--- src/rtl/uart_ack_receiver_endpoint.sv ---
// -----------------------------------------------------------------------------
// uart_ack_receiver_endpoint
//
// Far-end terminator for the slave-side "send" UART link. Every byte delivered
// by the uart_receiver is either buffered in a first-word-fall-through FIFO for
// the local consumer or dropped when the FIFO is full. The byte is then answered
// with ACK_BYTE (buffered) or NACK_BYTE (dropped) through the uart_transmitter.
//
// Ports
//   clk          system clock
//   rstN         asynchronous active-low reset
//   rxDone       1-cycle pulse: byteFromRx is valid
//   byteFromRx   received byte
//   txReady      uart_transmitter idle
//   txStart      1-cycle start pulse to uart_transmitter
//   byteForTx    response byte being sent; held until the next response
//   out_data     FIFO head (valid while out_valid = 1, otherwise 0)
//   out_valid    FIFO not empty
//   out_ready    consumer pops the head when out_valid && out_ready
//   fill_count   current FIFO occupancy, 0..FIFO_DEPTH
//   overrun      sticky: a response was discarded because one was still pending
//   clr_overrun  synchronous clear of overrun (a same-cycle set wins)
// -----------------------------------------------------------------------------
`timescale 1ns/1ps

module uart_ack_receiver_endpoint #(
    parameter int                    DATA_WIDTH = 8,
    parameter int                    FIFO_DEPTH = 16,
    parameter logic [DATA_WIDTH-1:0] ACK_BYTE   = 8'hA5,
    parameter logic [DATA_WIDTH-1:0] NACK_BYTE  = 8'h5A
) (
    input  logic                          clk,
    input  logic                          rstN,
    input  logic                          rxDone,
    input  logic [DATA_WIDTH-1:0]         byteFromRx,
    input  logic                          txReady,
    output logic                          txStart,
    output logic [DATA_WIDTH-1:0]         byteForTx,
    output logic [DATA_WIDTH-1:0]         out_data,
    output logic                          out_valid,
    input  logic                          out_ready,
    output logic [$clog2(FIFO_DEPTH):0]   fill_count,
    output logic                          overrun,
    input  logic                          clr_overrun
);

    localparam int                PTR_W   = $clog2(FIFO_DEPTH);
    localparam int                CNT_W   = PTR_W + 1;
    localparam logic [CNT_W-1:0]  DEPTH_C = CNT_W'(FIFO_DEPTH);

    typedef enum logic [1:0] {
        S_IDLE,
        S_LOAD,
        S_BUSY,
        S_DRAIN
    } state_t;

    // FIFO storage and bookkeeping
    logic [DATA_WIDTH-1:0] mem [FIFO_DEPTH];
    logic [PTR_W-1:0]      wr_ptr;
    logic [PTR_W-1:0]      rd_ptr;
    logic [CNT_W-1:0]      count;
    logic                  full;
    logic                  empty;
    logic                  push;
    logic                  pop;

    // Response path
    state_t                state;
    state_t                state_next;
    logic                  load_go;
    logic                  busy_cnt;
    logic                  pend_valid;
    logic                  pend_is_ack;
    logic                  overrun_set;

    // ---------------------------------------------------------------- FIFO
    assign full  = (count == DEPTH_C);
    assign empty = (count == '0);
    assign pop   = out_ready && !empty;
    // A full FIFO still takes the byte when the head leaves in the same cycle.
    assign push  = rxDone && (!full || pop);

    always_ff @(posedge clk or negedge rstN) begin
        if (!rstN) begin
            wr_ptr <= '0;
            rd_ptr <= '0;
            count  <= '0;
        end else begin
            if (push) begin
                wr_ptr <= wr_ptr + 1'b1;
            end
            if (pop) begin
                rd_ptr <= rd_ptr + 1'b1;
            end
            case ({push, pop})
                2'b10:   count <= count + 1'b1;
                2'b01:   count <= count - 1'b1;
                default: count <= count;
            endcase
        end
    end

    // Data storage carries no reset; out_data is masked while empty instead.
    always_ff @(posedge clk) begin
        if (push) begin
            mem[wr_ptr] <= byteFromRx;
        end
    end

    assign out_valid  = !empty;
    assign out_data   = out_valid ? mem[rd_ptr] : '0;
    assign fill_count = count;

    // ---------------------------------------------------------------- response FSM
    always_comb begin
        state_next = state;
        load_go    = 1'b0;
        case (state)
            S_IDLE: begin
                if (pend_valid && txReady) begin
                    load_go    = 1'b1;
                    state_next = S_LOAD;
                end
            end
            S_LOAD: begin
                state_next = S_BUSY;
            end
            S_BUSY: begin
                // Leave once the transmitter drops txReady, or give up after
                // two cycles in case it never visibly went busy.
                if (!txReady || busy_cnt) begin
                    state_next = S_DRAIN;
                end
            end
            S_DRAIN: begin
                if (txReady) begin
                    state_next = S_IDLE;
                end
            end
            default: begin
                state_next = S_IDLE;
            end
        endcase
    end

    // A new byte while the previous response is still waiting (and not being
    // taken this cycle) loses its response; the sender will time out.
    assign overrun_set = rxDone && pend_valid && !load_go;

    always_ff @(posedge clk or negedge rstN) begin
        if (!rstN) begin
            state       <= S_IDLE;
            busy_cnt    <= 1'b0;
            pend_valid  <= 1'b0;
            pend_is_ack <= 1'b0;
            txStart     <= 1'b0;
            byteForTx   <= '0;
            overrun     <= 1'b0;
        end else begin
            state    <= state_next;
            busy_cnt <= (state == S_BUSY);

            // txStart is a register so it can never glitch; it is high for
            // exactly the one cycle spent in S_LOAD.
            txStart <= load_go;
            if (load_go) begin
                byteForTx <= pend_is_ack ? ACK_BYTE : NACK_BYTE;
            end

            // Setting the pending response wins over LOAD consuming it.
            if (rxDone && !overrun_set) begin
                pend_valid  <= 1'b1;
                pend_is_ack <= push;
            end else if (load_go) begin
                pend_valid  <= 1'b0;
            end

            if (overrun_set) begin
                overrun <= 1'b1;
            end else if (clr_overrun) begin
                overrun <= 1'b0;
            end
        end
    end

endmodule

--- config.mk ---
export PLATFORM = asap7
export DESIGN_NAME = uart_ack_receiver_endpoint
export DESIGN_NICKNAME = d
export VERILOG_FILES = /design/src/rtl/uart_ack_receiver_endpoint.sv
export SDC_FILE = /design/constraint.sdc
export NUM_CORES = 1
export LEC_CHECK = 0
export BUFFER_PORTS_ARGS = -buffer_cell BUFx2_ASAP7_75t_R
export CAP_MARGIN = 10
export CORE_UTILIZATION = 65
export CORNER = BC
export DETAILED_ROUTE_END_ITERATION = 12
export PLACE_DENSITY = 0.84
export SETUP_SLACK_MARGIN = 20.0
export SYNTH_ARGS = -nofsm -noshare
export SYNTH_HDL_FRONTEND = slang
export SYNTH_SLANG_ARGS = --single-unit
--- constraint.sdc ---
# times in ps, capacitances in fF
create_clock -name clk -period 793 [get_ports clk]
set_input_delay 79.3 -clock clk [delete_from_list [all_inputs] [get_ports clk]]
set_output_delay 79.3 -clock clk [all_outputs]
set_load 0.5 [all_outputs]
==> metrics.yaml, run 1 <==
run_status: "complete, no violations"
clockRootBuffer: "BUFx4"
drc: 0
critical_path.max_fanout: 69
syn_inst: 782
detail-route-antenna-nets: 0
ys_types: 37
numPortBuffers: 37
grt_pass1_wl_um: 3000
p_per_area_nw_per_um2: 15400
clk_pin_slew_ps: 12
synth_seq_cells: 150
crit_type: "register to output port"
min_period_over_period_pct: 66.5
regArea_um2: 45.7
gp_congestion: 0.587
syn_area_um2: 104
avgRoutedWirePerCell_um: 2.13
grt_pass1_vias: 6183
final_layout_size_suffix_gt1_share_pct: 22.8
yosysWarnings: 1
overflow: 0
cp_num_cells: 8
crit_required_ps: 714
postLayoutCoreUtil_pct: 70.0
ys_seq_area_share_pct: 43.9
fin_setup_tns_ps: 0
r2r_cells: 4
peakVddDrop_mv: 3.71
leakage_nw: 64.0
io_pins: 38
postCtsHoldBufs: 0
syn_area_per_cell_um2: 0.133
area_growth_pct: 5.05
tightestPinTransition_ps: 196
synthArstFlopShare_pct: 14.7
max_stage_delay_ps: 118
synth_commonest_cells: "AO21x1 (188), DFFHQNx1 (128), NOR2x1 (126)"
cp.buffers_inverters: 4
fp.dieW_um: 14.7
initialDrtViolationCount: 217
yosysMostFrequentCell: "AO21x1"
multi_input_area_um2: 50.1
cpMostUsedCell: "BUFx3"
path_cells: "BUFx3 > INVx1 > BUFx3 > NAND2x1 > OA211x2 > OR3x1 > AO22x1 > BUFx2"
grt_max_degree: 70
vias: 6708
slowest_stage: "INVx1"
core_um2: 156
avgViaCountPerCell: 7.47
clk_path_buf_depth: 2
max_freq_mhz: 1900
cts-resized-gates: 0
yosys.area.top_type: "DFFHQNx1"
cts_tree: "built"
crit_arrival_ps: 448
htree_levels: 4
synth.area.top_cells: "DFFHQNx1 (36%), AO21x1 (16%), NOR2x1 (11%)"
grt_usage_pct: 11.1
antennaDiodeCount: 0
numCtsBuffers: 17
worstSetupStartpointType: "register"
fin_skew_ps: 3.53
dieArea_um2: 215
hold_path_class: "primary input to async pin"
final_hold_viol_count: 0
period_needed_ps: 527
whs_ps: 26.2
crit_family: "buffers and inverters"
rsz0062_at_grt: "no"
initial_utilization_pct: 66.6
drt-pass1-iter-count: 4
timing.slew.headroom_pct: 38.9
synth_top_area_share_pct: 35.8
num-fill-cells: 733
hpwl_um: 1280
drv_slew: 0
crit_path_end_kind: "output port"
synth_flop_cell: "DFFHQNx1"
die_y_um: 14.7
maxCapViolCount: 0
clk_latency_ps: 62
postCtsSetupRepairBufs: 0
setup_viol: 0
nets: 809
drt-total-wl_um: 1910
cts.sinks: 150
num_rows: 46
==> registers in the layout, summed over array words and instances (netlist names) <==
register	count
state	2
rd_ptr	4
pend_valid	1
txStart	1
busy_cnt	1
wr_ptr	4
pend_is_ack	1
mem	128
fill_count	5
byteForTx	2
overrun	1
==> final cells by class <==
cell class | instances | area share (%)
timing repair buffer | 39 | 2.63
tie | 22 | 0.880
clock inverter | 8 | 0.653
multi-input combinational | 524 | 45.8
sequential | 150 | 41.7
clock buffer | 24 | 4.31
inverter | 39 | 1.57
tap | 92 | 2.45
==> kinds of logic (layout without fill, tap and decap cells) <==
group / count (synthesis) / after routing / share of synthesized area [%]
adders and majority gates: 2 / 2 / 0.392
AOI/OAI and AO/OA: 248 / 248 / 23.0
xor gates and xnor gates: 7 / 7 / 1.08
and+or+nand+nor: 267 / 267 / 23.6
other: 1 / 22 / 0.0420
buffers and inverters: 107 / 110 / 8.02
DFF: 150 / 150 / 43.9
==> layout by cell type (no fill, tap or decap), drive strengths merged <==
cell type and n:
AND2 64, AND3 24, AND4 14, AND5 1
AO21 194, AO22 16, AO32 1, AOI21 8
AOI211 1, AOI22 14, BUF 63, DFFASRHQN 22
DFFHQN 128, FA 2, INV 47, NAND2 12
NAND3 3, NOR2 132, OA21 8, OA211 4
OAI21 2, OR2 5, OR3 8, OR4 2
OR5 2, TIEHI 22, XNOR2 6, XOR2 1
==> where the power goes <==
part,switching (mW),leakage [nW],internal (mW)
Sequential,0.115,22.2,0.554
Clock,0.116,4.96,0.170
Combinational,0.325,36.9,0.404
==> metal layers <==
layer / part of all wire [%] / vias to the layer above / GRT usage [%] / wire, µm
M1: - / 2605 / - / -
M4: 11 / 49 / 3.26 / 201
M2: 37 / 3653 / 25.6 / 704
M3: 50 / 401 / 22.4 / 961
M6: 0 / 0 / 0 / 0
M7: 0 / - / 0 / 0
M5: 2.4 / 0 / 2.85 / 46
==> final timing paths <==
path / start / slack (ps) / to
hold / removal: rstN / 26 / byteForTx[5]$_DFFE_PN0P_
setup reg to reg: rd_ptr[0]$_DFFE_PN0P_ / 459 / rd_ptr[0]$_DFFE_PN0P_
hold reg to reg: mem[11][1]$_DFFE_PP_ / 36 / mem[11][1]$_DFFE_PP_
setup / recovery: rd_ptr[0]$_DFFE_PN0P_ / 266 / out_data[6]
max in group asynchronous: rstN / 745 / rd_ptr[1]$_DFFE_PN0P_
min in group clk: clr_overrun / 32 / overrun$_DFFE_PN0P_
==> metrics by stage <==
stage / instance area, µm² / instances / setup slack (ps) / power, mW
finish: 109 / 898 / 266 / 1.68
CTS: 109 / 898 / 310 / 1.68
floorplan: 105 / 803 / 521 / 1.32
global placement: 104 / 866 / 380 / 1.38
detailed placement: 104 / 866 / 376 / 1.40
global route: 109 / 898 / 266 / 1.73
==> worst register-to-register path: stages, from the launching register on <==
cell and delay [ps]:
DFFASRHQNx1 39, BUFx3 34, INVx1 160, BUFx3 53, XNOR2x2 36
Power figures use the tool's default switching activity.
==> inputs of run 2 (changes only) <==
Settings changed: ABC_AREA set to 1, CORE_UTILIZATION 65 to 56, PLACE_DENSITY 0.84 to 0.76.
Clock period 793 ps to 450 ps, I/O delays scaled along.
==> run 2 against run 1 <==
Compared with the run above: clock skew up 2.0 ps; total power up 97%; routed wire length up 20%; synthesized area up 21%.
==> metrics.yaml, run 2 <==
dieArea_um2: 290  # was 215 µm²
setup_viol: 0  # unchanged
ff2ff_setup_slack_ps: 128  # was 459 ps
reg2reg_from: "fill_count[3]$_DFFE_PN0P_"  # was rd_ptr[0]$_DFFE_PN0P_
detail-route-antenna-nets: 0  # unchanged
synth_seq_cells: 150  # unchanged
tightestPinTransition_ps: 167  # was 196 ps
ys_seq_area_share_pct: 36.1  # was 43.9%
grt_use_m3_pct: 20.6  # was 22.4%
synthArstFlopShare_pct: 14.7  # unchanged
clk_pin_slew_ps: 13  # was 12 ps
crit_required_ps: 405  # was 714 ps
synth.area.top_cells: "DFFHQNx1 (30%), NOR2x1 (15%), AOI21x1 (14%)"  # was DFFHQNx1 (36%), AO21x1 (16%), NOR2x1 (11%)
worstSetupStartpointType: "register"  # unchanged
overflow: 0  # unchanged
r2r_end: "mem[10][1]$_DFFE_PP_"  # was rd_ptr[0]$_DFFE_PN0P_
numPortBuffers: 37  # unchanged
syn_area_um2: 126  # was 104 µm²
nets: 1075  # was 809
synth_top_area_share_pct: 29.5  # was 35.8%
max_freq_mhz: 2780
use_m2_pct: 25.1  # was 25.6%
gp_congestion: 0.551  # was 0.587
area_growth_pct: 5.86  # was 5.05%
maxCapViolCount: 0  # unchanged
initial_utilization_pct: 56.9  # was 66.6%
grt_max_degree: 58  # was 70
drv_slew: 0  # unchanged
yosys.area.top_type: "DFFHQNx1"  # unchanged
period_needed_ps: 360
crit_end: "out_data[6]"  # unchanged
design_area_um2: 134  # was 109 µm²
initialDrtViolationCount: 112  # was 217
die_y_um: 17.0  # was 14.7 µm
fp.dieW_um: 17.0  # was 14.7 µm
syn_area_per_cell_um2: 0.121  # was 0.133 µm²
p_per_area_nw_per_um2: 24800  # was 15400 nW/µm²
leakage_nw: 71.3  # was 64.0 nW
grt_pass1_wl_um: 3710  # was 3000 µm
drc: 0  # unchanged
core_um2: 222  # was 156 µm²
critical_path.max_fanout: 51  # was 69
clockRootBuffer: "BUFx4"  # unchanged
final_layout_size_suffix_gt1_share_pct: 10.3  # was 22.8%
grt_use_m4_pct: 2.18  # was 3.26%
grt_usage_pct: 10.2  # was 11.1%
cts.sinks: 150  # unchanged
largest_register: "mem"  # unchanged
num_rows: 55  # was 46
postCtsSetupRepairBufs: 0  # unchanged
drt-pass1-iter-count: 4  # unchanged
timing.slew.headroom_pct: 47.9  # was 38.9%
wl_m2_um: 927  # was 704 µm
hold_path_class: "primary input to async pin"  # unchanged
cts_tree: "built"  # unchanged
hpwl_um: 1500  # was 1280 µm
vias: 7973  # was 6708
rsz0062_at_grt: "no"  # unchanged
htree_levels: 4  # unchanged
wl_m4_um: 203  # was 201 µm
layout.cells.most_common: "NOR2x1"  # was AO21x1
synth_commonest_cells: "NOR2x1 (220), AOI21x1 (153), NAND2x1 (151)"  # was AO21x1 (188), DFFHQNx1 (128), NOR2x1 (126)
placed_area_um2: 128  # was 104 µm²
min_period_over_period_pct: 80.0
r2r_cells: 8  # was 4
num-fill-cells: 1224  # was 733
drt-total-wl_um: 2300  # was 1910 µm
clk_path_buf_depth: 2  # unchanged
postLayoutCoreUtil_pct: 60.3  # was 70.0%
crit_type: "register to output port"  # unchanged
yosysWarnings: 1  # unchanged
yosysMostFrequentCell: "NOR2x1"  # was AO21x1
avgViaCountPerCell: 6.75  # was 7.47
cts-resized-gates: 0  # unchanged
syn_inst: 1045  # was 782
fin_setup_tns_ps: 0  # unchanged
final_hold_viol_count: 0  # unchanged
avgRoutedWirePerCell_um: 1.95  # was 2.13 µm
crit_path_end_kind: "output port"  # unchanged
clk_latency_ps: 64  # was 62 ps
postCtsHoldBufs: 4  # was 0
crit_arrival_ps: 315  # was 448 ps
critPathLaunch: "rd_ptr[0]$_DFFE_PN0P_"  # unchanged
peakVddDrop_mv: 7.62  # was 3.71 mV
most-common-layout-cells: "NOR2x1 (220), AOI21x1 (153), NAND2x1 (151), INVx1 (132), DFFHQNx1 (128)"  # was AO21x1 (188), DFFHQNx1 (128), NOR2x1 (126), AND2x2 (64), INVx1 (38)
synth_flop_cell: "DFFHQNx1"  # unchanged
ys_types: 26  # was 37
fin_skew_ps: 5.50  # was 3.53 ps
run_status: "complete, no violations"  # unchanged
numCtsBuffers: 17  # unchanged
io_pins: 38  # unchanged
antennaDiodeCount: 0  # unchanged
m3_wirelength_um: 1140  # was 961 µm
grt_pass1_vias: 7341  # was 6183
largest_reg_flops: 128  # unchanged
gr-max-usage-layer: "M2"  # unchanged
-- run 2: cell types whose count changed in the layout (fill, tap and decap cells not counted), moves of 10 or more --
cell / delta
AOI21x1: +145
NAND2x1: +140
AO21x1: -133
INVx1: +94
NOR2x1: +94
OAI21x1: +57
AND2x2: -54
AND3x1: -19
AO22x1: -16
AOI22x1: -14
AND4x2: -10
-- run 2: per-stage QoR --
step | worst slack (ps) | hold slack (ps) | cells | total power, mW
6_report | 90.0 | 3.05 | 1182 | 3.32
5_1_grt | 79.6 | 1.25 | 1182 | 3.43
4_1_cts | 95.6 | 3.10 | 1182 | 3.33
3_5_place_dp | 140 | 35.2 | 1146 | 2.81
3_3_place_gp | 142 | 35.0 | 1146 | 2.80
2_1_floorplan | 208 | 28.1 | 1066 | 2.63
-- run 2: worst max-delay path: stages (launching register included) --
cell and delay, ps:
DFFASRHQNx1 48, INVx2 40, BUFx6f 46, NAND2x1 21, AO21x1 18, AOI21x1 9
OAI21x1 19, AOI21x1 11, BUFx2 17
-- run 2: kinds of logic (layout without fill, tap and decap cells) --
kind of cell	Yosys count	after routing	synth area share [%]
AOI/OAI and AO/OA	269	269	23.6
xor gates and xnor gates	8	8	1.01
adders and majority gates	2	2	0.323
buffers and inverters	211	217	9.94
DFF	150	150	36.1
other	1	22	0.0346
and+or+nand+nor	404	404	29.0
-- run 2: per-layer routing --
layer	share of wire (%)	vias up
M5	1.3	0
M6	0	0
M4	8.8	35
M3	50	370
M1	-	3224
M2	40	4344
M7	0	-
-- run 2: worst min-delay path by stage --
stage                              end  depth (start not counted)  slack [ps]           startpoint
5_1_grt          wr_ptr[1]$_DFFE_PN0P_                          2           1                 rstN
3_5_place_dp       mem[4][5]$_DFFE_PP_                          1          35  mem[4][5]$_DFFE_PP_
4_1_cts        pend_is_ack$_DFFE_PN0P_                          3           3               rxDone
3_3_place_gp       mem[4][2]$_DFFE_PP_                          1          35  mem[4][2]$_DFFE_PP_
2_1_floorplan       busy_cnt$_DFF_PN0_                          0          28                 rstN
6_report         wr_ptr[0]$_DFFE_PN0P_                          2           3                 rstN
-- run 2: area by class of cell --
cell class | count | area, µm² | area share (%)
Multi-Input combinational cell | 683 | 68.2 | 50.9
Sequential cell | 150 | 45.7 | 34.1
Tap cell | 110 | 3.21 | 2.40
Clock buffer | 22 | 4.53 | 3.39
Tie cell | 22 | 0.962 | 0.719
Clock inverter | 10 | 1.36 | 1.01
Timing Repair Buffer | 52 | 4.13 | 3.08
Inverter | 133 | 5.83 | 4.36
-- run 2: report_power, final --
part / switching (mW) / total, mW / internal (mW)
sequential: 0.143 / 1.13 / 0.982
clock: 0.221 / 0.520 / 0.299
combinational: 1.06 / 1.67 / 0.610
total: 1.42 / 3.32 / 1.89
